## config.mk

```make
export PLATFORM = asap7
export DESIGN_NAME = bin2bcd_iter
export DESIGN_NICKNAME = d
export VERILOG_FILES = /design/src/rtl/bin2bcd_iter_pkg.sv /design/src/rtl/bcd_digit_adj.sv /design/src/rtl/bin2bcd_iter.sv
export SDC_FILE = /design/constraint.sdc
export NUM_CORES = 1
export LEC_CHECK = 0
export BUFFER_PORTS_ARGS = -buffer_cell BUFx2_ASAP7_75t_R
export CAP_MARGIN = 10
export CORE_ASPECT_RATIO = 0.6
export CORE_MARGIN = 1
export CORE_UTILIZATION = 50
export CORNER = WC
export CTS_CLUSTER_SIZE = 12
export DETAILED_ROUTE_END_ITERATION = 12
export GPL_TIMING_DRIVEN = 0
export PLACE_DENSITY = 0.74
export SYNTH_ARGS = -nofsm -noshare
export SYNTH_HDL_FRONTEND = slang
export SYNTH_HIERARCHICAL = 1
export SYNTH_MINIMUM_KEEP_SIZE = 0
export SYNTH_SLANG_ARGS = --single-unit
export TNS_END_PERCENT = 20
```

## constraint.sdc

```tcl
# times in ps, capacitances in fF
create_clock -name clk -period 350 [get_ports clk]
set_input_delay 87.5 -clock clk [delete_from_list [all_inputs] [get_ports clk]]
set_output_delay 87.5 -clock clk [all_outputs]
set_load 5 [all_outputs]
```

## src/rtl/bin2bcd_iter_pkg.sv

```systemverilog
// Shared definitions for the iterative binary-to-BCD converter.
// FSM state encodings and the counter-width helper.
package bin2bcd_iter_pkg;

    typedef enum logic [1:0] {
        ST_IDLE  = 2'd0,
        ST_SHIFT = 2'd1,
        ST_DONE  = 2'd2
    } state_t;

    function automatic int clog2(input int v);
        int r;
        r = 0;
        for (int i = 0; i < 32; i++) begin
            if ((64'd1 << i) < 64'(v)) begin
                r = i + 1;
            end
        end
        return r;
    endfunction

endpackage

```

## src/rtl/bcd_digit_adj.sv

```systemverilog
// One BCD digit of the shift-and-add-3 step: add 3 when the digit exceeds 4.
// Result stays 4 bits; the carry cannot occur for legal digits.
module bcd_digit_adj (
    input  logic [3:0] digit,
    output logic [3:0] adjusted
);

    assign adjusted = (digit > 4'd4) ? digit + 4'd3 : digit;

endmodule

```

## src/rtl/bin2bcd_iter.sv

```systemverilog
// Sequential binary-to-BCD converter, one input bit per clock, valid/ready on both sides.
// Optional leading-zero blanking output enabled by defining BIN2BCD_BLANK_EN.
module bin2bcd_iter
    import bin2bcd_iter_pkg::*;
#(
    parameter int BIN_W  = 8,
    parameter int DIGITS = 3
) (
    input  logic                clk,
    input  logic                rst_n,
    input  logic [BIN_W-1:0]    bin,
    input  logic                in_valid,
    output logic                in_ready,
    output logic [4*DIGITS-1:0] bcd,
    output logic                out_valid,
    input  logic                out_ready,
    output logic                ovf
`ifdef BIN2BCD_BLANK_EN
    ,
    output logic [DIGITS-1:0]   blank
`endif
);

    localparam int CW = clog2(BIN_W + 1);

    state_t              state;
    logic [BIN_W-1:0]    shreg;
    logic [CW-1:0]       cnt;
    logic [4*DIGITS-1:0] adj;
    logic [4*DIGITS-1:0] bcd_shift;

    for (genvar k = 0; k < DIGITS; k++) begin : g_adj
        bcd_digit_adj u_adj (
            .digit    (bcd[4*k +: 4]),
            .adjusted (adj[4*k +: 4])
        );
    end

    // Adjusted digits shift up one place; the next binary MSB enters digit 0.
    assign bcd_shift = {adj[4*DIGITS-2:0], shreg[BIN_W-1]};

`ifdef BIN2BCD_BLANK_EN
    function automatic logic [DIGITS-1:0] blank_of(input logic [4*DIGITS-1:0] v);
        logic [DIGITS-1:0] b;
        logic              z;
        b = '0;
        z = 1'b1;
        for (int k = DIGITS - 1; k > 0; k--) begin
            z    = z & (v[4*k +: 4] == 4'd0);
            b[k] = z;
        end
        return b;
    endfunction
`endif

    always_ff @(posedge clk or negedge rst_n) begin
        if (!rst_n) begin
            state     <= ST_IDLE;
            shreg     <= '0;
            cnt       <= '0;
            bcd       <= '0;
            ovf       <= 1'b0;
            out_valid <= 1'b0;
            in_ready  <= 1'b1;
`ifdef BIN2BCD_BLANK_EN
            blank     <= '0;
`endif
        end else begin
            case (state)
                ST_IDLE: begin
                    if (in_valid) begin
                        shreg    <= bin;
                        bcd      <= '0;
                        ovf      <= 1'b0;
                        cnt      <= CW'(BIN_W);
                        in_ready <= 1'b0;
                        state    <= ST_SHIFT;
`ifdef BIN2BCD_BLANK_EN
                        blank    <= blank_of('0);
`endif
                    end
                end
                ST_SHIFT: begin
                    bcd   <= bcd_shift;
                    shreg <= shreg << 1;
                    ovf   <= ovf | adj[4*DIGITS-1];
                    cnt   <= cnt - CW'(1);
`ifdef BIN2BCD_BLANK_EN
                    blank <= blank_of(bcd_shift);
`endif
                    if (cnt == CW'(1)) begin
                        out_valid <= 1'b1;
                        state     <= ST_DONE;
                    end
                end
                ST_DONE: begin
                    if (out_ready) begin
                        out_valid <= 1'b0;
                        in_ready  <= 1'b1;
                        state     <= ST_IDLE;
                    end
                end
                default: begin
                    out_valid <= 1'b0;
                    in_ready  <= 1'b1;
                    state     <= ST_IDLE;
                end
            endcase
        end
    end

endmodule
```

==> impl_metrics.tcl, run 1 <==
set metrics [dict create \
    outcome "complete, no violations" \
    endpoint_kind "flop" \
    slew_viol_final 0 \
    r2r-end "bcd[6]$_DFFE_PN0P_" \
    row_count 19 \
    dp_hpwl_um 320 \
    p_total_w 0.0005260 \
    synthDistinctLibCells 29 \
    grt_max_degree 30 \
    fin_cells 285 \
    antenna_cells 0 \
    grt-ovfl-total 0 \
    hold_class "in -> async" \
    detail_route.first_pass.iterations 4 \
    track_usage_pct 6.835 \
    floorplan.die.width_um 11.07 \
    grt_pass1_vias 1671 \
    r2r_cells 5 \
    required_ps 394 \
    vias 1881 \
    cts_tree "done" \
    clk_latency_ps 72 \
    routed_via_density 6.600 \
    grt_first_pass_wirelength_um 730 \
    ant_nets 0 \
    numPortBuffers 26 \
    fin_util_pct 65.68 \
    fmax_mhz 2917 \
    die_h_um 7.439 \
    hold-worst-slack_ps 41.83 \
    rsz0062_at_grt "true" \
    fin_crit_sh_pct 97.93 \
    gp_congestion 0.5274 \
    drc 0 \
    dr_wl_m3_um 196 \
    finalSetupViolations 0 \
    maxCapViolations 0 \
    clk_pin_slew_ps 41 \
    syn_area_sq_um 24.66 \
    reg2reg_from "state[0]$_DFFE_PN0P_" \
    placed_area_sq_um 28.90 \
    layout_commonest_cell "BUFx2" \
    ir_worst_vdd_mv 5.905 \
    crit_arrival_ps 387 \
    yosys_warnings 35 \
    setup.worst_path.class "reg -> reg" \
    drtIter0Drc 76 \
    synth_area_leader_cell "DFFASRHQNx1" \
    core_sq_um 46.26 \
    p_leak_nw 297.7 \
    synth_top_area_share_pct 44.59 \
    synth_area_leaders "DFFASRHQNx1, AO32x1, OA211x2" \
    area_growth_pct 23.24 \
    syn-instance-count 182 \
    wl_um 445 \
    htreeDepth 2 \
    cpPeakStageDelay_ps 122 \
    syn_avg_cell_area_sq_um 0.1355 \
    wl_m4_um 55 \
    wl_m2_um 176 \
    ys_seq_area_share_pct 44.59 \
    fin_worst_skew_ps 5.503 \
    max_slew_margin_pct 39.84 \
    drive_gt1_share_pct 42.11 \
    final_cell_mix "BUFx2, DFFASRHQNx1, TIEHIx1, INVx1, INVx2" \
    p_per_area_mw_per_mm2 17310 \
    cts_sinks 29 \
    start_util_pct 53.29 \
    crit_chain "INVx3 -> OAI21x1 -> BUFx6f -> AO32x1 -> BUFx2" \
    routedWlPerCell_um 1.561 \
    ys_ff_latch 29 \
    cts.path.max_buffers 2 \
    critPathLaunchType "flop" \
    stdcell_area_sq_um 30.38 \
    rrSetupSlack_ps 7 \
    nets 259 \
    ioPinCount 27 \
    cts_buffers 5 \
    worstMarginPinSlew_ps 192.5 \
    layout_min_cycle_time_ps 342.8 \
    hold_violations 0 \
    cts_root_buffer "BUFx2" \
    cpMaxStageDelayCell "DFFASRHQNx1" \
    design.die.area_sq_um 82.31 \
    dp_cells 274 \
    cp_max_fo 10 \
]
-- worst max-delay path: cells and delay by family, from the launching register on --
| family | cells | cell delay, ps |
|---|---|---|
| buffers and inverters | 3 | 108 |
| AO/OA/AOI/OAI | 2 | 81 |
| flip-flops | 1 | 122 |
-- cells by family (layout without fill, tap and decap cells) --
family | count (synthesis) | after routing | share of synthesized area (%)
buf+inv | 55 | 92 | 12.95
compound gates | 61 | 61 | 27.38
other cells | 1 | 29 | 0.1774
xor+xnor | 3 | 3 | 1.952
simple gates | 33 | 33 | 12.95
flops | 29 | 29 | 44.59
-- cell usage after synthesis --
library cell / n
OR5x1: 1
OR4x1: 1
AO21x1: 10
XOR2x2: 3
NOR3x1: 1
OR2x2: 1
OR3x1: 9
INVx3: 1
AND3x1: 3
OA211x2: 13
BUFx2: 15
TIEHIx1: 1
AO32x1: 13
NAND2x1: 2
OA21x2: 4
DFFASRHQNx1: 29
AND2x2: 4
BUFx4f: 1
OAI21x1: 6
BUFx3: 2
INVx1: 31
AOI21x1: 11
AND4x1: 1
NOR2x2: 3
NOR2x1: 7
BUFx6f: 1
AO21x2: 3
AOI22x1: 1
INVx2: 4
-- registers in the layout (all words and copies together), names as in the netlist --
register / cells
cnt: 4
ovf: 1
bcd: 12
shreg: 8
state: 2
out_valid: 1
in_ready: 1
-- cell type report --
cell class | count | area [sq um]
tie cells | 29 | 1.268
repair buffers | 30 | 2.552
multi-input cells | 97 | 10.42
clock buffers | 7 | 0.6124
fillers | 282 | 15.88
inverters | 36 | 1.837
flip-flops and latches | 29 | 10.99
plain buffers | 19 | 1.589
well taps | 38 | 1.108
-- report_power, final --
part	switching, W	internal (W)	total [W]	leakage (nW)
logic	0.000165	0.000163	0.000329	221
registers	0.0000264	0.000126	0.000152	67.4
clock network	0.0000243	0.0000210	0.0000453	8.96
total	0.000216	0.000310	0.000526	298
-- metrics by stage --
step	setup TNS [ps]	setup slack [ps]
6_report	0	7.234
5_1_grt	-2.644	-1.849
4_1_cts	0	0.8751
3_5_place_dp	0	7.759
3_3_place_gp	0	10.65
2_1_floorplan	-70.31	-20.14
-- routing by layer --
layer / up-vias / track usage, % / share of wire (%)
M3: 123 / 11.39 / 44
M4: 22 / 2.868 / 12
M7: - / 0 / 0
M5: 0 / 2.591 / 3.6
M1: 710 / - / -
M6: 0 / 0 / 0
M2: 1026 / 17.15 / 40
-- how the worst max path moves through the flow --
stage                         start                 end  slack (ps)  cells after the start
6_report       state[0]$_DFFE_PN0P_  bcd[6]$_DFFE_PN0P_           7                      5
5_1_grt        state[0]$_DFFE_PN0P_  bcd[6]$_DFFE_PN0P_          -2                      5
4_1_cts          bcd[2]$_DFFE_PN0P_              bcd[2]         0.9                      2
3_3_place_gp     bcd[4]$_DFFE_PN0P_  bcd[6]$_DFFE_PN0P_          11                      6
3_5_place_dp     bcd[4]$_DFFE_PN0P_  bcd[6]$_DFFE_PN0P_           8                      6
2_1_floorplan    bcd[0]$_DFFE_PN0P_  bcd[2]$_DFFE_PN0P_         -20                      6
-- timing repair --
item / 4_1_cts / 5_1_grt
hold buffers: 0 / 0
gates resized for setup: 11 / 19
setup endpoints to repair: 11 / 18
setup buffers: 0 / 4
endpoints found under the hold margin: 0 / 0
Power figures use the tool's default switching activity.
==> run 2, diff against run 1 <==
--- a/config.mk
+++ b/config.mk
@@ -14,7 +14,7 @@
 export CTS_CLUSTER_SIZE = 12
 export DETAILED_ROUTE_END_ITERATION = 12
 export GPL_TIMING_DRIVEN = 0
-export PLACE_DENSITY = 0.74
+export PLACE_DENSITY = 0.73
 export SYNTH_ARGS = -nofsm -noshare
 export SYNTH_HDL_FRONTEND = slang
 export SYNTH_HIERARCHICAL = 1
==> run 2 against run 1 <==
Effect of this change: wire length grew 3.8%; core utilization is 2.4 points higher; critical path depth is 3 lower; non-clock buffer count increased by 8; hold slack lost 7.3 ps; clock skew increased by 2.5 ps; highest routed layer unchanged.
==> impl_metrics.tcl, run 2 (synthesized netlist as in run 1, its figures left out) <==
set metrics [dict create \
    hold_class "in -> async" \
    die_h_um 7.439 \
    core_sq_um 46.26 \
    gp_congestion 0.5292 \
    stdcell_area_sq_um 31.48 \
    vias 1917 \
    maxCapViolations 0 \
    start_util_pct 53.29 \
    drtIter0Drc 15 \
    nets 267 \
    p_leak_nw 324.5 \
    tns_ps 0 \
    fmax_mhz 2911 \
    endpoint_kind "primary output" \
    wl_um 462 \
    area_growth_pct 27.67 \
    setup.worst_path.class "reg -> out" \
    cpPeakStageDelay_ps 102 \
    numPortBuffers 26 \
    layout_commonest_cell "BUFx2" \
    largest-register "bcd" \
    grt-ovfl-total 0 \
    cts_root_buffer "BUFx2" \
    p_switching_w 0.0002234 \
    sw_frac_of_total_pct 40.76 \
    critPathLaunchType "flop" \
    drive_gt1_share_pct 44.14 \
    placed_area_sq_um 28.90 \
    power.share.combinational_pct 63.3 \
    max_slew_margin_pct 37.45 \
    r2r-end "shreg[5]$_DFFE_PN0P_" \
    antenna_cells 0 \
    ant_nets 0 \
    floorplan.die.width_um 11.07 \
    design.die.area_sq_um 82.31 \
    row_count 19 \
    cts_sinks 29 \
    outcome "complete, no violations" \
    routedWlPerCell_um 1.571 \
    crit_chain "INVx2 -> BUFx6f" \
    fin_worst_skew_ps 7.979 \
    finalSetupViolations 0 \
    cts.path.max_buffers 2 \
    grt_first_pass_wirelength_um 752 \
    largest_register_ffs 12 \
    clk_latency_ps 77 \
    cts_buffers 5 \
    rrSetupSlack_ps 11 \
    rsz0062_at_grt "true" \
    drc 0 \
    ir_worst_vdd_mv 5.328 \
    r2r_cells 4 \
    p_seq_share_pct 27.7 \
    reg2reg_from "state[1]$_DFFE_PN0P_" \
    layout_min_cycle_time_ps 343.5 \
    p_total_w 0.0005481 \
    top_regs "bcd: 12 flops, shreg: 8 flops, cnt: 4 flops" \
    pwr-share-clk_pct 9.0 \
    cpMaxStageDelayCell "DFFASRHQNx1" \
    fin_crit_sh_pct 98.14 \
    slew_viol_final 0 \
    clk_pin_slew_ps 48 \
    track_usage_pct 7.007 \
    required_ps 263 \
    htreeDepth 2 \
    p_int_w 0.0003244 \
    detail_route.first_pass.iterations 4 \
    cts_tree "done" \
    worstMarginPinSlew_ps 200.2 \
    hold_violations 0 \
    grt_max_degree 30 \
    final_cell_mix "BUFx2, DFFASRHQNx1, TIEHIx1, INVx1, INVx2" \
    routed_via_density 6.520 \
    crit_arrival_ps 256 \
    postCtsHoldBufs 0 \
    dp_hpwl_um 332.2 \
    grt_pass1_vias 1691 \
    fin_util_pct 68.04 \
    ioPinCount 27 \
    p_per_area_mw_per_mm2 17410 \
    cp_max_fo 7 \
]
## run 2: changes by cell type in the layout (fill, tap and decap cells not counted), sizes merged
cell | before | now
INV | 36 | 38
BUF | 56 | 63
## run 2: cell type report
| class | count | area, sq um |
|---|---|---|
| fillers | 254 | 14.78 |
| flip-flops and latches | 29 | 10.99 |
| multi-input cells | 97 | 10.42 |
| repair buffers | 38 | 3.558 |
| inverters | 36 | 1.837 |
| plain buffers | 19 | 1.589 |
| tie cells | 29 | 1.268 |
| well taps | 38 | 1.108 |
| clock buffers | 6 | 0.5395 |
| clock inverters | 2 | 0.1604 |
## run 2: power groups by stage
stage               clock network (W)  logic [W]  registers [W]
floorplan                           0   0.000270       0.000148
global placement                    0   0.000310       0.000151
detailed placement                  0   0.000313       0.000151
CTS                         0.0000494   0.000321       0.000152
global route                0.0000524   0.000362       0.000154
finish                      0.0000492   0.000347       0.000152
## run 2: worst max-delay path by stage
stage | start | end | slack [ps] | depth (start not counted)
after global routing | in_ready$_DFFE_PN1P_ | in_ready | -6 | 2
after floorplan | bcd[0]$_DFFE_PN0P_ | bcd[2]$_DFFE_PN0P_ | -20 | 6
after CTS | bcd[8]$_DFFE_PN0P_ | bcd[8] | 0.01 | 2
final | bcd[6]$_DFFE_PN0P_ | bcd[6] | 7 | 2
after global placement | bcd[4]$_DFFE_PN0P_ | bcd[6]$_DFFE_PN0P_ | 10 | 6
after detailed placement | bcd[4]$_DFFE_PN0P_ | bcd[6]$_DFFE_PN0P_ | 6 | 6
## run 2: what timing repair did
item                                    in CTS  in global routing
endpoints found under the hold margin        0                  0
endpoints found under the setup margin      13                 19
resized for setup                           21                 25
pin swaps                                    0                  0
setup buffers                                3                  9
## run 2: metrics by stage
stage / worst slack, ps / hold WS (ps) / instances
after CTS: 0.01177 / 38.93 / 285
after global placement: 9.903 / 82.44 / 274
after global routing: -6.046 / 34.28 / 294
after detailed placement: 5.586 / 83.84 / 274
final: 6.515 / 34.55 / 294
after floorplan: -20.14 / 44.66 / 210
## run 2: worst max-delay path, delay by kind of cell (launching register included)
kind                   cells  cell delay [ps]
flip-flops                 1              102
buffers and inverters      2               75
## run 2: layer usage
layer  global-route usage [%]  vias to the layer above  wire length, um
M7                          0                        -                0
M6                          0                        0                0
M5                      2.236                        0               14
M4                      3.111                       20               54
M3                      11.80                      127              206
M2                      17.64                     1043              187
M1                          -                      727                -
==> run 3, diff against run 2 <==
==> constraint.sdc (replaced) <==
# times in ps, capacitances in fF
create_clock -name clk -period 350 [get_ports clk]
set_input_delay 87.5 -clock clk [delete_from_list [all_inputs] [get_ports clk]]
set_output_delay 87.5 -clock clk [all_outputs]
set_load 1 [all_outputs]
==> run 3 against run 2 <==
Effect of this change: combinational power shrank 16%; clock skew shrank 1.5 ps; die area is the same; design area shrank 4.3%; register-to-register slack lost 2 ps; non-clock buffer count shrank 7; via count shrank 3.2%; critical endpoint is now shreg[7]$_DFFE_PN0P_.
==> impl_metrics.tcl, run 3 (synthesized netlist as in run 1, its figures left out) <==
set metrics [dict create \
    outcome "complete, no violations" \
    crit_chain "BUFx4f -> OA21x2 -> OA211x2 -> AOI21x1" \
    row_count 19 \
    cpMaxStageDelayCell "DFFASRHQNx1" \
    detail_route.first_pass.iterations 4 \
    numPortBuffers 26 \
    fillers 276 \
    drtIter0Drc 36 \
    final_cell_mix "BUFx2, DFFASRHQNx1, TIEHIx1, INVx1, INVx2" \
    worst-path-stages 4 \
    reg2reg_from "state[1]$_DFFE_PN0P_" \
    clk_pin_slew_ps 47 \
    postCtsHoldBufs 0 \
    layout_min_cycle_time_ps 341.6 \
    fin_worst_skew_ps 6.458 \
    grt-ovfl-total 0 \
    die_h_um 7.439 \
    dp_hpwl_um 328.6 \
    gp_congestion 0.5292 \
    cp-startpoint "state[1]$_DFFE_PN0P_" \
    p_per_area_mw_per_mm2 16290 \
    slew_viol_final 0 \
    p_switching_w 0.0001901 \
    fin_crit_sh_pct 97.59 \
    vias 1855 \
    critPathLaunchType "flop" \
    worstMarginPinSlew_ps 197.9 \
    antenna_cells 0 \
    crit_family "compound AO/OA/AOI/OAI gates" \
    track_usage_pct 6.860 \
    maxCapViolations 0 \
    grt_max_degree 30 \
    clk_latency_ps 75 \
    placed_area_sq_um 28.88 \
    finalSetupViolations 0 \
    largest-register "bcd" \
    stdcell_area_sq_um 30.14 \
    cts_buffers 5 \
    grt_pass1_vias 1632 \
    top_regs "bcd: 12 flops, shreg: 8 flops, cnt: 4 flops" \
    area_growth_pct 22.23 \
    nets 260 \
    pwr-share-clk_pct 10.1 \
    dp_cells 274 \
    wl_um 455 \
    cts_sinks 29 \
    p_int_w 0.0003006 \
    cpPeakStageDelay_ps 126 \
    regArea_sq_um 10.99 \
    ant_nets 0 \
    drive_gt1_share_pct 42.57 \
    drc 0 \
    cp_max_fo 10 \
    max_slew_margin_pct 38.15 \
    htreeDepth 2 \
    cts_tree "done" \
    ir_worst_vdd_mv 5.262 \
    p_leak_nw 284.5 \
    path_buf_inv 1 \
    fmax_mhz 2928 \
    power.share.combinational_pct 59.1 \
    core_sq_um 46.26 \
    crit_arrival_ps 389 \
    setup_ws_ps 8.420 \
    routedWlPerCell_um 1.585 \
    ioPinCount 27 \
    place_ws_ps 0.1922 \
    design.die.area_sq_um 82.31 \
    p_seq_share_pct 30.9 \
    sw_frac_of_total_pct 38.72 \
    required_ps 397 \
    start_util_pct 53.29 \
    hold_class "in -> async" \
    r2r_cells 4 \
    setup.worst_path.class "reg -> reg" \
    floorplan.die.width_um 11.07 \
    routed_via_density 6.463 \
    cts.path.max_buffers 2 \
    cts_root_buffer "BUFx2" \
    endpoint_kind "flop" \
    fin_util_pct 65.14 \
    p_total_w 0.0004910 \
    hold_violations 0 \
    fin_cells 287 \
    grt_first_pass_wirelength_um 736 \
    layout_commonest_cell "BUFx2" \
    largest_register_ffs 12 \
    rsz0062_at_grt "true" \
    multi_input_area_sq_um 10.42 \
]
==> run 3: worst paths after layout <==
| kind | end | slack, ps |
|---|---|---|
| min in group clk | out_valid$_DFFE_PN0P_ | 43 |
| worst min-delay path | bcd[5]$_DFFE_PN0P_ | 37 |
| max in group asynchronous | in_ready$_DFFE_PN1P_ | 221 |
| worst max-delay path | shreg[7]$_DFFE_PN0P_ | 8 |
| worst min register to register | shreg[3]$_DFFE_PN0P_ | 82 |
| worst max register to register | shreg[7]$_DFFE_PN0P_ | 8 |
==> run 3: what timing repair did <==
action                                  CTS  global route
setup buffers                             0             5
endpoints found under the setup margin   13            10
resized for setup                        11             2
cloned                                    0             0
==> run 3: through the flow <==
step	hold slack, ps	TNS, ps
after CTS	39.77	0
after floorplan	44.66	0
after global routing	38.75	-4.550
final	37.35	0
after global placement	82.37	0
after detailed placement	83.42	0
==> run 3: power by group through the flow <==
stage                     logic (W)  clock network [W]  registers (W)
final                      0.000290          0.0000495       0.000152
after global placement     0.000281                  0       0.000151
after floorplan            0.000241                  0       0.000148
after CTS                  0.000286          0.0000494       0.000151
after global routing       0.000305          0.0000518       0.000153
after detailed placement   0.000285                  0       0.000151
==> run 3: routing by layer <==
metal	global-route usage [%]	vias to the layer above	wire, um
M1	-	713	-
M2	18.03	981	186
M3	10.86	142	193
M4	2.965	19	58
M5	2.337	0	15
M6	0	0	0
M7	0	-	0
==> run 3: cell type report <==
type / count / area share [%]
tie cells: 29 / 4.209
flip-flops and latches: 29 / 36.48
clock inverters: 2 / 0.5322
clock buffers: 6 / 1.790
multi-input cells: 97 / 34.59
plain buffers: 19 / 5.080
well taps: 38 / 3.677
repair buffers: 31 / 7.547
inverters: 36 / 6.096
